==> config.mk <==
export PLATFORM = ihp-sg13g2
export DESIGN_NAME = mem_access_unit
export DESIGN_NICKNAME = d
export VERILOG_FILES = /design/src/rtl/mem_pkg.sv /design/src/rtl/mem_lane.sv /design/src/rtl/mem_access_unit.sv
export SDC_FILE = /design/constraint.sdc
export NUM_CORES = 1
export LEC_CHECK = 0
export BUFFER_PORTS_ARGS = -buffer_cell sg13g2_buf_1
export CAP_MARGIN = 10
export CORE_AREA = 18 18 248 251
export DETAILED_ROUTE_END_ITERATION = 7
export DIE_AREA = 0 0 266 269
export GPL_TIMING_DRIVEN = 0
export PLACE_DENSITY = 0.95
export SLEW_MARGIN = 20
export SYNTH_ARGS = -nofsm -noshare
export SYNTH_HDL_FRONTEND = slang
export SYNTH_SLANG_ARGS = --single-unit
==> constraint.sdc <==
create_clock -name clk -period 4.9 [get_ports clk]
set_clock_uncertainty 0.15 [all_clocks]
set_input_delay 0.98 -clock clk [delete_from_list [all_inputs] [get_ports clk]]
set_output_delay 0.98 -clock clk [all_outputs]
set_load 0.01 [all_outputs]
==> src/rtl/mem_pkg.sv <==
// +--------------------------------------------------------------------------+
// | mem_pkg : size, fault and state encodings for mem_access_unit | rev 1.0  |
// +--------------------------------------------------------------------------+
`default_nettype none

package mem_pkg;

  localparam logic [1:0] SZ_B = 2'd0;
  localparam logic [1:0] SZ_H = 2'd1;
  localparam logic [1:0] SZ_W = 2'd2;
  localparam logic [1:0] SZ_D = 2'd3;

  localparam logic [1:0] FLT_NONE     = 2'd0;
  localparam logic [1:0] FLT_MISALIGN = 2'd1;
  localparam logic [1:0] FLT_ACCESS   = 2'd2;

  typedef enum logic [1:0] {
    ST_IDLE  = 2'd0,
    ST_READ  = 2'd1,
    ST_WRITE = 2'd2,
    ST_RESP  = 2'd3
  } state_e;

  function automatic logic [63:0] size_mask(input logic [1:0] size);
    case (size)
      SZ_B:    return 64'h0000_0000_0000_00FF;
      SZ_H:    return 64'h0000_0000_0000_FFFF;
      SZ_W:    return 64'h0000_0000_FFFF_FFFF;
      default: return 64'hFFFF_FFFF_FFFF_FFFF;
    endcase
  endfunction

  // Low address bits that must be zero for a naturally aligned access.
  function automatic logic [2:0] align_mask(input logic [1:0] size);
    case (size)
      SZ_B:    return 3'b000;
      SZ_H:    return 3'b001;
      SZ_W:    return 3'b011;
      default: return 3'b111;
    endcase
  endfunction

endpackage

`default_nettype wire

==> src/rtl/mem_lane.sv <==
// +--------------------------------------------------------------------------+
// | mem_lane : cell lane extraction/extension and store merge | rev 1.0      |
// +--------------------------------------------------------------------------+
`default_nettype none

module mem_lane
  import mem_pkg::*;
(
  input  logic [63:0] cell_i,
  input  logic [2:0]  offset_i,
  input  logic [1:0]  size_i,
  input  logic        unsigned_i,
  input  logic [63:0] wdata_i,
  output logic [63:0] load_o,
  output logic [63:0] merged_o
);

  logic [5:0]  shamt;
  logic [63:0] lane;
  logic [63:0] mask;

  assign shamt = {offset_i, 3'b000};

  always_comb begin
    mask = size_mask(size_i);
    lane = cell_i >> shamt;
    case (size_i)
      SZ_B:    load_o = unsigned_i ? {56'b0, lane[7:0]}  : {{56{lane[7]}},  lane[7:0]};
      SZ_H:    load_o = unsigned_i ? {48'b0, lane[15:0]} : {{48{lane[15]}}, lane[15:0]};
      SZ_W:    load_o = unsigned_i ? {32'b0, lane[31:0]} : {{32{lane[31]}}, lane[31:0]};
      default: load_o = lane;
    endcase
    merged_o = (cell_i & ~(mask << shamt)) | ((wdata_i & mask) << shamt);
  end

endmodule

`default_nettype wire

==> src/rtl/mem_access_unit.sv <==
// +--------------------------------------------------------------------------+
// | mem_access_unit : aligned load/store front end with RMW to 64b RAM | r1.0 |
// +--------------------------------------------------------------------------+
`default_nettype none

module mem_access_unit
  import mem_pkg::*;
#(
  parameter int RAM_WIDTH = 12,
  parameter int BUS_WIDTH = 3
) (
  input  logic        clk,
  input  logic        rst_n,
  input  logic        req_valid,
  output logic        req_ready,
  input  logic        req_we,
  input  logic [1:0]  req_size,
  input  logic        req_unsigned,
  input  logic [63:0] req_addr,
  input  logic [63:0] req_wdata,
  output logic        rsp_valid,
  input  logic        rsp_ready,
  output logic [63:0] rsp_rdata,
  output logic [1:0]  rsp_fault,
  output logic        ram_rw,
  output logic [63:0] ram_addr,
  output logic [63:0] ram_write,
  input  logic [63:0] ram_read,
  input  logic        ram_exception
);

  state_e      state_q;
  logic        we_q;
  logic        uns_q;
  logic [1:0]  size_q;
  logic [63:0] addr_q;
  logic [63:0] wdata_q;
  logic [63:0] merged_q;
  logic [63:0] rdata_q;
  logic [1:0]  fault_q;

  logic [63:0] lane_load;
  logic [63:0] lane_merged;
  logic        out_of_range;
  logic        access_err;

  mem_lane u_lane (
    .cell_i     (ram_read),
    .offset_i   (addr_q[2:0]),
    .size_i     (size_q),
    .unsigned_i (uns_q),
    .wdata_i    (wdata_q),
    .load_o     (lane_load),
    .merged_o   (lane_merged)
  );

  // Mirrors the RAM's own range check so a mis-wired exception still faults.
  assign out_of_range = |addr_q[63:RAM_WIDTH];
  assign access_err   = ram_exception | out_of_range;

  assign req_ready = rst_n && (state_q == ST_IDLE);
  assign rsp_valid = (state_q == ST_RESP);
  assign rsp_rdata = rdata_q;
  assign rsp_fault = fault_q;
  // Gated by rst_n so a reset landing in the write cycle cannot commit a cell.
  assign ram_rw    = rst_n && (state_q == ST_WRITE);
  assign ram_write = ram_rw ? merged_q : 64'd0;
  assign ram_addr  = {addr_q[63:BUS_WIDTH], {BUS_WIDTH{1'b0}}};

  always_ff @(posedge clk) begin
    if (!rst_n) begin
      state_q  <= ST_IDLE;
      we_q     <= 1'b0;
      uns_q    <= 1'b0;
      size_q   <= SZ_B;
      addr_q   <= 64'd0;
      wdata_q  <= 64'd0;
      merged_q <= 64'd0;
      rdata_q  <= 64'd0;
      fault_q  <= FLT_NONE;
    end else begin
      case (state_q)
        ST_IDLE: begin
          if (req_valid) begin
            we_q    <= req_we;
            uns_q   <= req_unsigned;
            size_q  <= req_size;
            addr_q  <= req_addr;
            wdata_q <= req_wdata;
            rdata_q <= 64'd0;
            fault_q <= FLT_NONE;
            if ((req_addr[2:0] & align_mask(req_size)) != 3'b000) begin
              fault_q <= FLT_MISALIGN;
              state_q <= ST_RESP;
            end else if (req_we && (req_size == SZ_D)) begin
              merged_q <= req_wdata;
              state_q  <= ST_WRITE;
            end else begin
              state_q <= ST_READ;
            end
          end
        end
        ST_READ: begin
          if (access_err) begin
            fault_q <= FLT_ACCESS;
            state_q <= ST_RESP;
          end else if (we_q) begin
            merged_q <= lane_merged;
            state_q  <= ST_WRITE;
          end else begin
            rdata_q <= lane_load;
            state_q <= ST_RESP;
          end
        end
        ST_WRITE: begin
          if (access_err) begin
            fault_q <= FLT_ACCESS;
          end
          state_q <= ST_RESP;
        end
        ST_RESP: begin
          if (rsp_ready) begin
            state_q <= ST_IDLE;
          end
        end
        default: state_q <= ST_IDLE;
      endcase
    end
  end

endmodule

`default_nettype wire

Word-level counts from Yosys, hierarchy flattened
Cells that the tools add are included.
Storage, ports and cells
  bits of input ports: 201
  memories: 0
  latch bits: 0
  RAM bits: 0
  ROM bits: 0
  output and inout port bits: 197
  register bits after elaboration: 264
Operators by class
  $add $sub $neg: 0
  equality and inequality tests: 16
  multiply operators: 0
  reduce and logical (&&, ||, !) cells: 16
  div/mod/pow operators: 0
  $lt $le $gt $ge: 0
  shifts and indexed selects: 3
  muxes and demuxes: 31
  bitwise operators: 6
Operators with widths (number)
  $mux W64: 12
  $pmux W64 S3: 2
  $pmux W64 S2: 2
  $and A64 B64 Y64: 2
  $shl A64 B6 Y64: 2
  $not A64 Y64: 1
  $or A64 B64 Y64: 1
  $shr A64 B6 Y64: 1
  $reduce_or A52 Y1: 1
  $mux W2: 6
  $eq A2 B2 Y1 const B: 5
  $ne A2 B2 Y1 const B: 5
  $mux W3: 3
  $pmux W3 S3: 1
  $pmux W2 S4: 1
  $eq A2 B1 Y1 const B: 3
  $logic_not A2 Y1: 3
  $ne A2 B1 Y1 const B: 3
  $reduce_and A6 Y1: 1
  $pmux W2 S2: 1
  $reduce_and A2 Y1: 2
  $reduce_and A4 Y1: 1
  $reduce_bool A2 Y1: 2
  $and A3 B3 Y3: 1
  6 further kinds: 10

Logic depth before layout (Yosys ltp)
Gate-level depths: netlist of the first run.
  depth in word-level cells: 10
  depth in mapped cells: 12
  depth with buffers taken out: 6

Cells and area by module
A second synthesis of the first run with hierarchy kept.
Unflattened totals
  cells, all modules: 2414
  area, all modules: 33832.4 µm²
By module, submodules not included
  mem_access_unit: instances 1, seq. area each 12933.0 µm², area an instance 25949.5 µm², cells each 1661
  mem_lane: instances 1, seq. area each 0.0 µm², area an instance 7882.8 µm², cells each 753

Worst setup path after synthesis of the first run
OpenSTA, ideal clock, no wires.
  path kind: input -> output
  start: input rst_n
  end: output ram_write[10]
  path slack: 2.123 ns
  data arrival time: 1.647 ns
  cell stages on the path: 6
  cell sequence: buf_1 > inv_1 > nor2_1 > buf_2 > buf_1 > and2_1
Between the ends
  word-level cells in the longest chain between the ends: 2
Ends and longest elaborated chain
  start: declaration: line mem_access_unit.sv:13  | input logic rst_n,
  $logic_and A1 B1 Y1: line mem_access_unit.sv:66  | assign ram_rw = rst_n && (state_q == ST_WRITE);
  $mux W64: line mem_access_unit.sv:67  | assign ram_write = ram_rw ? merged_q : 64'd0;
  end: declaration: line mem_access_unit.sv:27  | output logic [63:0] ram_write,
No other way between the ends.

Final worst setup path of the first run
  start: input rst_n
  end: output ram_write[53]
Same word-level chain as after synthesis.

==> impl_table.tex, run 1 <==
\begin{tabular}{lr}
\hline
Metric & Value \\
\hline
\multicolumn{2}{l}{\textbf{Run status}} \\
\quad Status & complete, no violations \\
\multicolumn{2}{l}{\textbf{Floorplan}} \\
\quad I/O pin count & between 300 and 400 \\
\quad Die height & $\sim$270 um \\
\quad Horizontal extent of the die & 266 um \\
\quad Effective utilization at floorplan & 0.600 \\
\quad Well-Tap Cells & 0 \\
\quad Total Die Area & roughly 70,000 sq um \\
\quad Count of standard-cell rows & 61 \\
\quad Core Region & between 50,000 and 60,000 sq um \\
\multicolumn{2}{l}{\textbf{Finish}} \\
\quad Filler Cell Count & 2,219 \\
\quad Number of nets in the finished design & 3,197 \\
\quad Diodes inserted & 0 \\
\quad Design area & between 30,000 and 40,000 sq um \\
\quad Most frequent cells in the layout & sg13g2\_buf\_1 (769), sg13g2\_nand2\_1 (264), sg13g2\_dfrbpq\_1 (264), sg13g2\_tiehi (264), sg13g2\_nand3\_1 (258) \\
\quad Post-route core utilization & 0.751 \\
\quad Share of cells above drive strength 1 & 0.0613 \\
\quad P\&R area growth vs syn & 25.1\% \\
\quad Most common cell after layout, fill and taps aside & sg13g2\_buf\_1 \\
\multicolumn{2}{l}{\textbf{Clock tree}} \\
\quad Clock Root Buffer & sg13g2\_buf\_8 \\
\quad CTS H-Tree Depth & 3 \\
\quad CTS Hold Bufs & 0 \\
\quad Buffer depth of the longest clock path & 3 \\
\quad Clock buffer count from CTS & 42 \\
\quad Clock tree from TritonCTS & done \\
\quad Clock-pin slew on the worst setup and hold paths & 0.03 ns \\
\quad Post-CTS Setup Repair Bufs & 0 \\
\quad Later-pin clock latency in the skew report & $\sim$0.31 ns \\
\quad Total number of clock tree sinks & $\sim$260 \\
\quad Post-CTS Resized & 0 \\
\multicolumn{2}{l}{\textbf{Route}} \\
\quad Via count & approximately 21,000 \\
\quad First-pass iteration count of the detailed router & 8 \\
\quad Post-DR vias/cell & a little over 7 \\
\quad First DRT Iteration DRCs & 3,074 \\
\quad DRC viols & 0 \\
\quad Post-route ant nets & 0 \\
\quad Average detailed-routed wire length per instance & 37.9 um \\
\quad Drt total wl & approximately 110 mm \\
\multicolumn{2}{l}{\textbf{Logic synthesis}} \\
\quad Syn Area/Cell & between 10 and 15 sq um \\
\quad Post-synthesis cell area & approximately 32,000 sq um \\
\quad Post-synthesis instance total & approximately 2,100 \\
\quad Number of distinct standard cells referenced by the synthesized netlist & 32 \\
\quad Warning count from the yosys run & 1 \\
\quad Proportion of synthesized chip area in sequential cells & 0.407 \\
\quad Most instantiated flip-flop cell in the synthesis netlist & sg13g2\_dfrbpq\_1 \\
\quad Number of storage elements in the synthesis netlist & between 200 and 300 \\
\multicolumn{2}{l}{\textbf{Critical path}} \\
\quad Worst endpoint data arrival time & 2.63 ns \\
\quad Worst Setup Start Kind & input port \\
\quad Required time worst endpoint & between 3 and 4 ns \\
\quad Maximum fanout encountered on the critical timing path & 8 \\
\quad Worst Setup Path Type & input port to primary output \\
\quad R2R depth & 16 \\
\quad Kind of capture point of the worst setup path & primary output \\
\multicolumn{2}{l}{\textbf{Worst hold path}} \\
\quad Hold path depth & 2 \\
\quad Class of the worst hold path & register to register \\
\multicolumn{2}{l}{\textbf{Timing}} \\
\quad Number of max-fanout violations in the final report & 0 \\
\quad Setup repair after global routing missed its margin & no \\
\quad Share of the cycle needed by the critical path after routing & 0.767 \\
\quad Setup TNS after final layout & 0 ns \\
\quad Final number of hold-violating endpoints & 0 \\
\quad Slew HR & 0.835 \\
\quad Least-Margin Pin Slew & 0.413 ns \\
\quad Count of final max-slew check failures & 0 \\
\quad Final min period & around 3.8 ns \\
\quad Hold slack final & $\sim$0.14 ns \\
\quad Highest attainable clock frequency & between 0.2 and 0.3 GHz \\
\quad Number of endpoints failing setup at the final stage & 0 \\
\multicolumn{2}{l}{\textbf{Global routing}} \\
\quad First-pass GRT wire length & approximately 160 mm \\
\quad GRT overflow & 0 \\
\quad Layer with the highest usage after global routing & Metal2 \\
\quad Vias in the first global route & a little under 20,000 \\
\quad Largest net degree at the start of global routing & 11 \\
\quad All-layer global routing usage & 0.200 \\
\quad Metal2 Resource Use GR & 0.445 \\
\quad Metal4 track demand over resource & 0.0719 \\
\quad Number of antenna violations at the first check in global routing & 0 \\
\quad Metal3 track demand over resource & 0.289 \\
\multicolumn{2}{l}{\textbf{Place}} \\
\quad Quantity of I/O buffers inserted on ports & about 360 \\
\quad DPL Wire Length & between 90 and 100 mm \\
\quad Routability congestion estimate & between 0.7 and 0.8 \\
\quad Placed Instance Area & between 30,000 and 40,000 sq um \\
\multicolumn{2}{l}{\textbf{Job}} \\
\quad Max-Cap Viols & 0 \\
\multicolumn{2}{l}{\textbf{Power and ir drop}} \\
\quad Power after layout & 6.02 mW \\
\quad Worst vdd rail ir drop & between 3 and 4 mV \\
\quad Static Leakage & 1100 nW \\
\quad Total power density per cell area & about 150 nW/um\^{}2 \\
\hline
\end{tabular}
==> registers in the layout, summed over array words and instances (netlist names) <==
register   flops
size_q         2
uns_q          1
rsp_fault      2
rsp_rdata     64
addr_q        64
merged_q      64
we_q           1
state_q        2
wdata_q       64
==> area by class of cell <==
class                   instances  area (sq um)  share of cell area
plain buffers                 337          3170              0.0799
repair buffers                552          4010               0.101
tie cells                     267          1940              0.0488
multi-input cells            1502         15500               0.390
flip-flops and latches        264         12900               0.326
clock buffers                  49          2030              0.0510
inverters                      30           163             0.00411
==> critical path, stage by stage <==
cell and delay [ns]:
sg13g2_buf_1 0.07, sg13g2_buf_1 0.19, sg13g2_inv_1 0.19, sg13g2_nor2_1 0.25, sg13g2_buf_2 0.16, sg13g2_buf_1 0.17
sg13g2_buf_1 0.16, sg13g2_buf_1 0.19, sg13g2_and2_1 0.16, sg13g2_buf_1 0.11
==> per-stage QoR <==
| step | std cells | setup slack (ns) |
|---|---|---|
| global placement | 2764 | 1.58 |
| finish | 3001 | 1.14 |
| CTS | 2999 | 1.17 |
| floorplan | 2400 | 2.12 |
| detailed placement | 2950 | 1.21 |
| global route | 3001 | 1.05 |
==> layer usage <==
layer	wire length, um	up-vias
Metal1	-	9135
Metal2	44200	9462
Metal4	20600	413
Metal3	44500	2409
Metal5	4340	-
==> cell families (layout without fill, tap and decap cells) <==
family                 Yosys count  in the layout  share of synthesized area
AOI/OAI and AO/OA              536            536                      0.167
buffers and inverters          367            968                      0.105
DFF                            264            264                      0.407
muxes                          115            115                     0.0828
other                            2            267                   0.000457
and+or+nand+nor                851            851                      0.237
==> synth_stat cells (all sizes together) (22+ instances only) <==
library cell  count  share of area
a21o             23         0.0092
a21oi           197          0.056
a221oi           48          0.022
a22oi            62          0.021
and2             97          0.028
buf             337           0.10
dfrbpq          264           0.41
inv              30         0.0051
mux2             88          0.050
mux4             27          0.032
nand2           264          0.060
nand2b           61          0.017
nand3           258          0.074
nand3b           22         0.0088
nand4            25         0.0086
nor2             44          0.010
nor3             22         0.0063
o21ai           206          0.059
==> report_power, final <==
part           internal, mW  switching [mW]
registers              3.03          0.0506
clock network          1.32           0.685
logic                 0.336           0.599
total                  4.68            1.33
==> final timing paths <==
path | start | end | slack (ns)
hold reg to reg | rsp_rdata[8] | rsp_rdata[8] | 0.14
setup reg to reg | addr_q[0] | rsp_rdata[53] | 1.82
hold / removal | rsp_rdata[8] | rsp_rdata[8] | 0.14
setup / recovery | rst_n | ram_write[53] | 1.14
Note: power is estimated with default switching activity, not from simulation.
==> run 2: changes to the inputs <==
CORE_AREA = 18 18 269 272   (was 18 18 248 251)
DIE_AREA = 0 0 287 290   (was 0 0 266 269)
PLACE_DENSITY = 0.89   (was 0.95)
clock period = 3.4 ns   (was 4.9 ns; I/O delays follow)
==> impl_table.tex, run 2 (synthesized netlist as in run 1, its figures left out) <==
\begin{tabular}{lr}
\hline
Metric & Value \\
\hline
\multicolumn{2}{l}{\textbf{Critical path}} \\
\quad Required time worst endpoint & between 3 and 4 ns \\
\quad Setup slack, reg-to-reg & $\sim$0.2 ns \\
\quad End point of the critical path & merged\_q[39] \\
\quad Worst endpoint data arrival time & approximately 3.2 ns \\
\quad R2R depth & 16 \\
\quad Endpoint of the worst-slack reg-to-reg timing path & merged\_q[39] \\
\quad Worst Setup Start Kind & register \\
\quad Launch point of the critical path & addr\_q[0] \\
\quad Maximum fanout encountered on the critical timing path & 8 \\
\quad Kind of capture point of the worst setup path & register \\
\quad Reg-to-reg critical path startpoint & addr\_q[0] \\
\quad Worst Setup Path Type & register to register \\
\multicolumn{2}{l}{\textbf{Floorplan}} \\
\quad Well-Tap Cells & 0 \\
\quad Core Region & 62,500 sq um \\
\quad Total Die Area & about 83,000 sq um \\
\quad Horizontal extent of the die & roughly 290 um \\
\quad I/O pin count & 398 \\
\quad Die height & a little under 300 um \\
\quad Effective utilization at floorplan & 0.508 \\
\quad Count of standard-cell rows & 66 \\
\multicolumn{2}{l}{\textbf{Global routing}} \\
\quad Largest net degree at the start of global routing & 11 \\
\quad Number of antenna violations at the first check in global routing & 0 \\
\quad GRT overflow & 0 \\
\quad All-layer global routing usage & 0.173 \\
\quad First-pass GRT wire length & 159 mm \\
\quad Vias in the first global route & $\sim$20,000 \\
\multicolumn{2}{l}{\textbf{Timing}} \\
\quad Number of endpoints failing setup at the final stage & 0 \\
\quad Least-Margin Pin Slew & between 0.4 and 0.5 ns \\
\quad Count of final max-slew check failures & 0 \\
\quad Setup TNS after final layout & 0 ns \\
\quad Final min period & about 3.2 ns \\
\quad Setup repair after global routing missed its margin & no \\
\quad Hold slack final & 0.135 ns \\
\quad Highest attainable clock frequency & $\sim$0.31 GHz \\
\quad Slew HR & 0.822 \\
\quad Number of max-fanout violations in the final report & 0 \\
\quad Share of the cycle needed by the critical path after routing & 0.941 \\
\quad Final number of hold-violating endpoints & 0 \\
\multicolumn{2}{l}{\textbf{Finish}} \\
\quad Diodes inserted & 0 \\
\quad P\&R area growth vs syn & 25.1\% \\
\quad Post-route core utilization & 0.635 \\
\quad Most common cell after layout, fill and taps aside & sg13g2\_buf\_1 \\
\quad Number of nets in the finished design & 3,197 \\
\quad Share of cells above drive strength 1 & 0.0613 \\
\quad Final std cells w/o fill & around 3,000 \\
\quad Most frequent cells in the layout & sg13g2\_buf\_1 (769), sg13g2\_nand2\_1 (264), sg13g2\_dfrbpq\_1 (264), sg13g2\_tiehi (264), sg13g2\_nand3\_1 (258) \\
\multicolumn{2}{l}{\textbf{Route}} \\
\quad Routed length on Metal2 & between 40 and 50 mm \\
\quad Average detailed-routed wire length per instance & 38.0 um \\
\quad Uppermost signal routing layer after detailed routing & Metal5 \\
\quad Drt total wl & 114 mm \\
\quad First DRT Iteration DRCs & around 2,700 \\
\quad Via count & 20,700 \\
\quad Post-DR vias/cell & between 6 and 7 \\
\quad Metal4 wire len & 17.5 mm \\
\quad Post-route ant nets & 0 \\
\quad DRC viols & 0 \\
\quad Metal3 Routed Length & 46.8 mm \\
\quad First-pass iteration count of the detailed router & 6 \\
\multicolumn{2}{l}{\textbf{Job}} \\
\quad Max-Cap Viols & 0 \\
\multicolumn{2}{l}{\textbf{Clock tree}} \\
\quad Clock Root Buffer & sg13g2\_buf\_8 \\
\quad Clock tree from TritonCTS & done \\
\quad Buffer depth of the longest clock path & 3 \\
\quad Total number of clock tree sinks & 264 \\
\quad CTS Hold Bufs & 0 \\
\quad Post-CTS Setup Repair Bufs & 0 \\
\quad Post-CTS Resized & 0 \\
\quad CTS H-Tree Depth & 3 \\
\quad Clock buffer count from CTS & between 40 and 50 \\
\quad Later-pin clock latency in the skew report & between 0.3 and 0.4 ns \\
\quad Clock-pin slew on the worst setup and hold paths & $\sim$0.03 ns \\
\multicolumn{2}{l}{\textbf{Run status}} \\
\quad Status & complete, no violations \\
\multicolumn{2}{l}{\textbf{Place}} \\
\quad Quantity of I/O buffers inserted on ports & around 360 \\
\quad Placed cell count & just under 3,000 \\
\quad DPL Wire Length & 95.4 mm \\
\quad Routability congestion estimate & approximately 0.76 \\
\multicolumn{2}{l}{\textbf{Worst hold path}} \\
\quad Class of the worst hold path & register to register \\
\multicolumn{2}{l}{\textbf{Power and ir drop}} \\
\quad Total power density per cell area & roughly 220 nW/um\^{}2 \\
\quad Worst vdd rail ir drop & $\sim$6.5 mV \\
\quad Static Leakage & approximately 1700 nW \\
\hline
\end{tabular}
==> run 2: cell counts in the layout (fill, tap and decap cells not counted) <==
No cell type changed its count.
==> run 2: per-layer routing <==
metal,global-route usage,up-vias
Metal5,0.00888,-
Metal4,0.0493,330
Metal3,0.260,1985
Metal2,0.388,9271
Metal1,-,9134
==> run 2: critical path: stages (launching register included) <==
cell and delay [ns]:
sg13g2_dfrbpq_1 0.20, sg13g2_buf_2 0.12, sg13g2_buf_8 0.08, sg13g2_buf_1 0.18
sg13g2_buf_8 0.13, sg13g2_buf_1 0.19, sg13g2_buf_8 0.14, sg13g2_buf_1 0.23
sg13g2_buf_4 0.19, sg13g2_buf_1 0.18, sg13g2_buf_4 0.16, sg13g2_buf_1 0.23
sg13g2_a21oi_1 0.08, sg13g2_a21o_1 0.12, sg13g2_a221oi_1 0.38, sg13g2_nor3_1 0.18
sg13g2_nand2b_1 0.11
==> run 2: layout make-up <==
type                       instances  area (sq um)
buffer                           337          3170
clock buffer                      49          2030
fill                            3086         22800
inverter                          30           163
multi-input combinational       1502         15500
sequential                       264         12900
tie                              267          1940
timing repair buffer             552          4010
==> run 2: per-stage QoR <==
step / instance area [sq um] / setup slack (ns) / total power [mW]
global placement: 36300 / 0.663 / 5.60
finish: 39700 / 0.201 / 8.66
floorplan: 33700 / 1.22 / 5.22
global route: 39700 / 0.118 / 8.83
CTS: 39700 / 0.286 / 8.58
detailed placement: 37700 / 0.306 / 5.73
==> run 2: worst min path at each step <==
stage	start	slack (ns)	endpoint	cells after the start
6_report	rsp_rdata[8]	0.14	rsp_rdata[8]	2
5_1_grt	rsp_rdata[25]	0.15	rsp_rdata[25]	2
4_1_cts	rsp_rdata[8]	0.14	rsp_rdata[8]	2
3_5_place_dp	rsp_rdata[26]	0.13	rsp_rdata[26]	2
3_3_place_gp	rsp_rdata[26]	0.12	rsp_rdata[26]	2
2_1_floorplan	merged_q[24]	0.12	merged_q[24]	2
==> run 2: report_power, final <==
group          total, mW  switching, mW  internal (mW)
clock network       2.88          0.988           1.90
logic               1.34          0.851          0.483
registers           4.44         0.0726           4.37
total               8.66           1.91           6.75
==> run 3: changes to the inputs <==
ABC_AREA = 1   (was not set)
CORE_AREA = 18 18 274 277   (was 18 18 269 272)
DIE_AREA = 0 0 292 295   (was 0 0 287 290)
PLACE_DENSITY = 0.9   (was 0.89)
==> impl_table.tex, run 3 <==
\begin{tabular}{lr}
\hline
Metric & Value \\
\hline
\multicolumn{2}{l}{\textbf{Run status}} \\
\quad Status & complete, no violations \\
\multicolumn{2}{l}{\textbf{Logic synthesis}} \\
\quad Proportion of synthesized chip area in sequential cells & 0.385 \\
\quad Yosys top cell area share & 0.385 \\
\quad Most instantiated flip-flop cell in the synthesis netlist & sg13g2\_dfrbpq\_1 \\
\quad Top-count cell post-synth & sg13g2\_nand2\_1 \\
\quad Number of distinct standard cells referenced by the synthesized netlist & 34 \\
\quad Number of storage elements in the synthesis netlist & roughly 260 \\
\quad Post-synthesis cell area & $\sim$34,000 sq um \\
\quad Largest cells by area after synthesis & sg13g2\_dfrbpq\_1 (38\%), sg13g2\_nand2\_1 (10\%), sg13g2\_a21oi\_1 (7.4\%) \\
\quad Syn Area/Cell & between 10 and 15 sq um \\
\quad Warning count from the yosys run & 1 \\
\quad Post-synthesis instance total & 2,513 \\
\quad Cell types with the highest counts after synthesis & sg13g2\_nand2\_1 (481), sg13g2\_a21oi\_1 (276), sg13g2\_dfrbpq\_1 (264) \\
\quad Library cell with the largest summed area after synthesis & sg13g2\_dfrbpq\_1 \\
\multicolumn{2}{l}{\textbf{Critical path}} \\
\quad Worst path slowest cell & sg13g2\_buf\_1 \\
\quad Worst endpoint data arrival time & around 2.4 ns \\
\quad Reg-to-reg critical path startpoint & addr\_q[0] \\
\quad Maximum fanout encountered on the critical timing path & 8 \\
\quad Ordered cell list for the critical path & buf\_2 > inv\_1 > buf\_2 > buf\_1 > nor2\_1 > inv\_1 > buf\_2 > buf\_1 > buf\_2 > buf\_1 > nor2\_1 > buf\_1 \\
\quad Kind of capture point of the worst setup path & primary output \\
\quad Required time worst endpoint & between 2 and 3 ns \\
\quad Worst Setup Path Type & input port to primary output \\
\quad Setup slack, reg-to-reg & around 0.50 ns \\
\quad Largest stage delay on the critical path & 0.31 ns \\
\quad R2R depth & 16 \\
\quad Worst Setup Start Kind & input port \\
\quad Endpoint of the worst-slack reg-to-reg timing path & merged\_q[45] \\
\multicolumn{2}{l}{\textbf{Finish}} \\
\quad Most common cell after layout, fill and taps aside & sg13g2\_buf\_1 \\
\quad Number of nets in the finished design & 3,594 \\
\quad P\&R area growth vs syn & 24.1\% \\
\quad Final std cells w/o fill & between 3,000 and 4,000 \\
\quad Most frequent cells in the layout & sg13g2\_buf\_1 (712), sg13g2\_nand2\_1 (481), sg13g2\_a21oi\_1 (276) \\
\quad Post-route core utilization & 0.636 \\
\quad Filler Cell Count & between 3,000 and 4,000 \\
\quad Share of cells above drive strength 1 & 0.123 \\
\quad Multi-input gate area & between 15,000 and 20,000 sq um \\
\quad Diodes inserted & 0 \\
\quad Storage cell area & roughly 13,000 sq um \\
\multicolumn{2}{l}{\textbf{Clock tree}} \\
\quad Later-pin clock latency in the skew report & approximately 0.33 ns \\
\quad Post-CTS Resized & 0 \\
\quad Clock Root Buffer & sg13g2\_buf\_8 \\
\quad Buffer depth of the longest clock path & 3 \\
\quad CTS H-Tree Depth & 3 \\
\quad Clock tree from TritonCTS & done \\
\quad Clock buffer count from CTS & 42 \\
\quad CTS Hold Bufs & 0 \\
\quad Post-CTS Setup Repair Bufs & 0 \\
\quad Total number of clock tree sinks & approximately 260 \\
\quad Clock-pin slew on the worst setup and hold paths & about 0.02 ns \\
\multicolumn{2}{l}{\textbf{Timing}} \\
\quad Worst Setup Slack, final & between 0.15 and 0.2 ns \\
\quad Least-Margin Pin Slew & 0.498 ns \\
\quad Number of endpoints failing setup at the final stage & 0 \\
\quad Hold slack final & between 0.1 and 0.15 ns \\
\quad Highest attainable clock frequency & 0.312 GHz \\
\quad Final number of hold-violating endpoints & 0 \\
\quad Setup TNS after final layout & 0 ns \\
\quad Share of the cycle needed by the critical path after routing & 0.941 \\
\quad Final min period & $\sim$3.2 ns \\
\quad Count of final max-slew check failures & 0 \\
\quad Slew HR & 0.801 \\
\quad Number of max-fanout violations in the final report & 0 \\
\quad Setup repair after global routing missed its margin & no \\
\multicolumn{2}{l}{\textbf{Route}} \\
\quad Drt total wl & about 110 mm \\
\quad First DRT Iteration DRCs & about 2,400 \\
\quad Via count & 20,900 \\
\quad Average detailed-routed wire length per instance & roughly 33 um \\
\quad Routed length on Metal2 & between 40 and 50 mm \\
\quad DRC viols & 0 \\
\quad Metal3 Routed Length & between 40 and 50 mm \\
\quad First-pass iteration count of the detailed router & 6 \\
\quad Post-route ant nets & 0 \\
\quad Post-DR vias/cell & 6.14 \\
\quad Metal4 wire len & around 17 mm \\
\multicolumn{2}{l}{\textbf{Power and ir drop}} \\
\quad Total power density per cell area & between 200 and 300 nW/um\^{}2 \\
\quad Static Leakage & around 1700 nW \\
\quad Worst vdd rail ir drop & about 8.5 mV \\
\multicolumn{2}{l}{\textbf{Place}} \\
\quad Routability congestion estimate & roughly 0.74 \\
\quad Pre-CTS worst setup slack & about 0.18 ns \\
\quad DPL Wire Length & around 95 mm \\
\quad Quantity of I/O buffers inserted on ports & between 300 and 400 \\
\quad Placed cell count & approximately 3,300 \\
\multicolumn{2}{l}{\textbf{Floorplan}} \\
\quad Effective utilization at floorplan & 0.512 \\
\quad Well-Tap Cells & 0 \\
\quad I/O pin count & approximately 400 \\
\quad Total Die Area & about 86,000 sq um \\
\quad Core Region & around 66,000 sq um \\
\quad Horizontal extent of the die & between 200 and 300 um \\
\quad Count of standard-cell rows & about 70 \\
\quad Die height & just under 300 um \\
\multicolumn{2}{l}{\textbf{Worst hold path}} \\
\quad Destination of the worst hold path & addr\_q[3] \\
\quad Hold path depth & 2 \\
\quad Startpoint of the tightest hold check path & addr\_q[3] \\
\quad Class of the worst hold path & register to register \\
\multicolumn{2}{l}{\textbf{Global routing}} \\
\quad First-pass GRT wire length & approximately 160 mm \\
\quad GRT overflow & 0 \\
\quad Largest net degree at the start of global routing & 9 \\
\quad Number of antenna violations at the first check in global routing & 0 \\
\quad Vias in the first global route & 19,900 \\
\quad All-layer global routing usage & 0.164 \\
\multicolumn{2}{l}{\textbf{Job}} \\
\quad Max-Cap Viols & 0 \\
\hline
\end{tabular}
-- run 3: how the worst max path moves through the flow --
stage,start,to,slack (ns),cells past startpoint
after CTS,rst_n,ram_write[34],0.18,12
after global routing,rst_n,ram_write[34],0.01,12
final,rst_n,ram_write[22],0.20,12
after floorplan,rst_n,ram_write[42],1.18,8
after global placement,rst_n,ram_write[34],0.83,9
after detailed placement,rst_n,ram_write[34],0.18,12
-- run 3: cell type report --
| class | instances | area share |
|---|---|---|
| plain buffers | 278 | 0.0891 |
| clock buffers | 49 | 0.0486 |
| inverters | 228 | 0.0310 |
| multi-input cells | 1741 | 0.376 |
| flip-flops and latches | 264 | 0.310 |
| tie cells | 267 | 0.0464 |
| repair buffers | 571 | 0.0993 |
-- run 3: stage by stage --
step           power [mW]  cell area [sq um]
4_1_cts              12.0              41700
6_report             12.1              41700
3_3_place_gp         8.75              38400
5_1_grt              12.5              41700
3_5_place_dp         9.10              39700
2_1_floorplan        7.71              35600
-- run 3: routing by layer --
layer	track usage	vias up	share of wire
Metal3	0.246	1727	0.40
Metal1	-	9788	-
Metal4	0.0506	310	0.15
Metal2	0.369	9050	0.42
Metal5	0.00810	-	0.029
-- run 3: cells by family after synthesis --
family,count (synthesis),share of synthesized area
other,2,0.000432
AND/OR/NAND/NOR,1104,0.276
AO/OA/AOI/OAI,624,0.183
multiplexers,13,0.00701
buffers and inverters,506,0.149
flip-flops,264,0.385
-- run 3: power by group --
group	switching, mW	internal [mW]
registers	0.188	4.95
logic	2.55	1.55
clock network	0.991	1.90
-- run 3: critical path, delay by kind of cell --
family,cells,cell delay [ns]
buffers and inverters,10,1.47
and+or+nand+nor,2,0.20
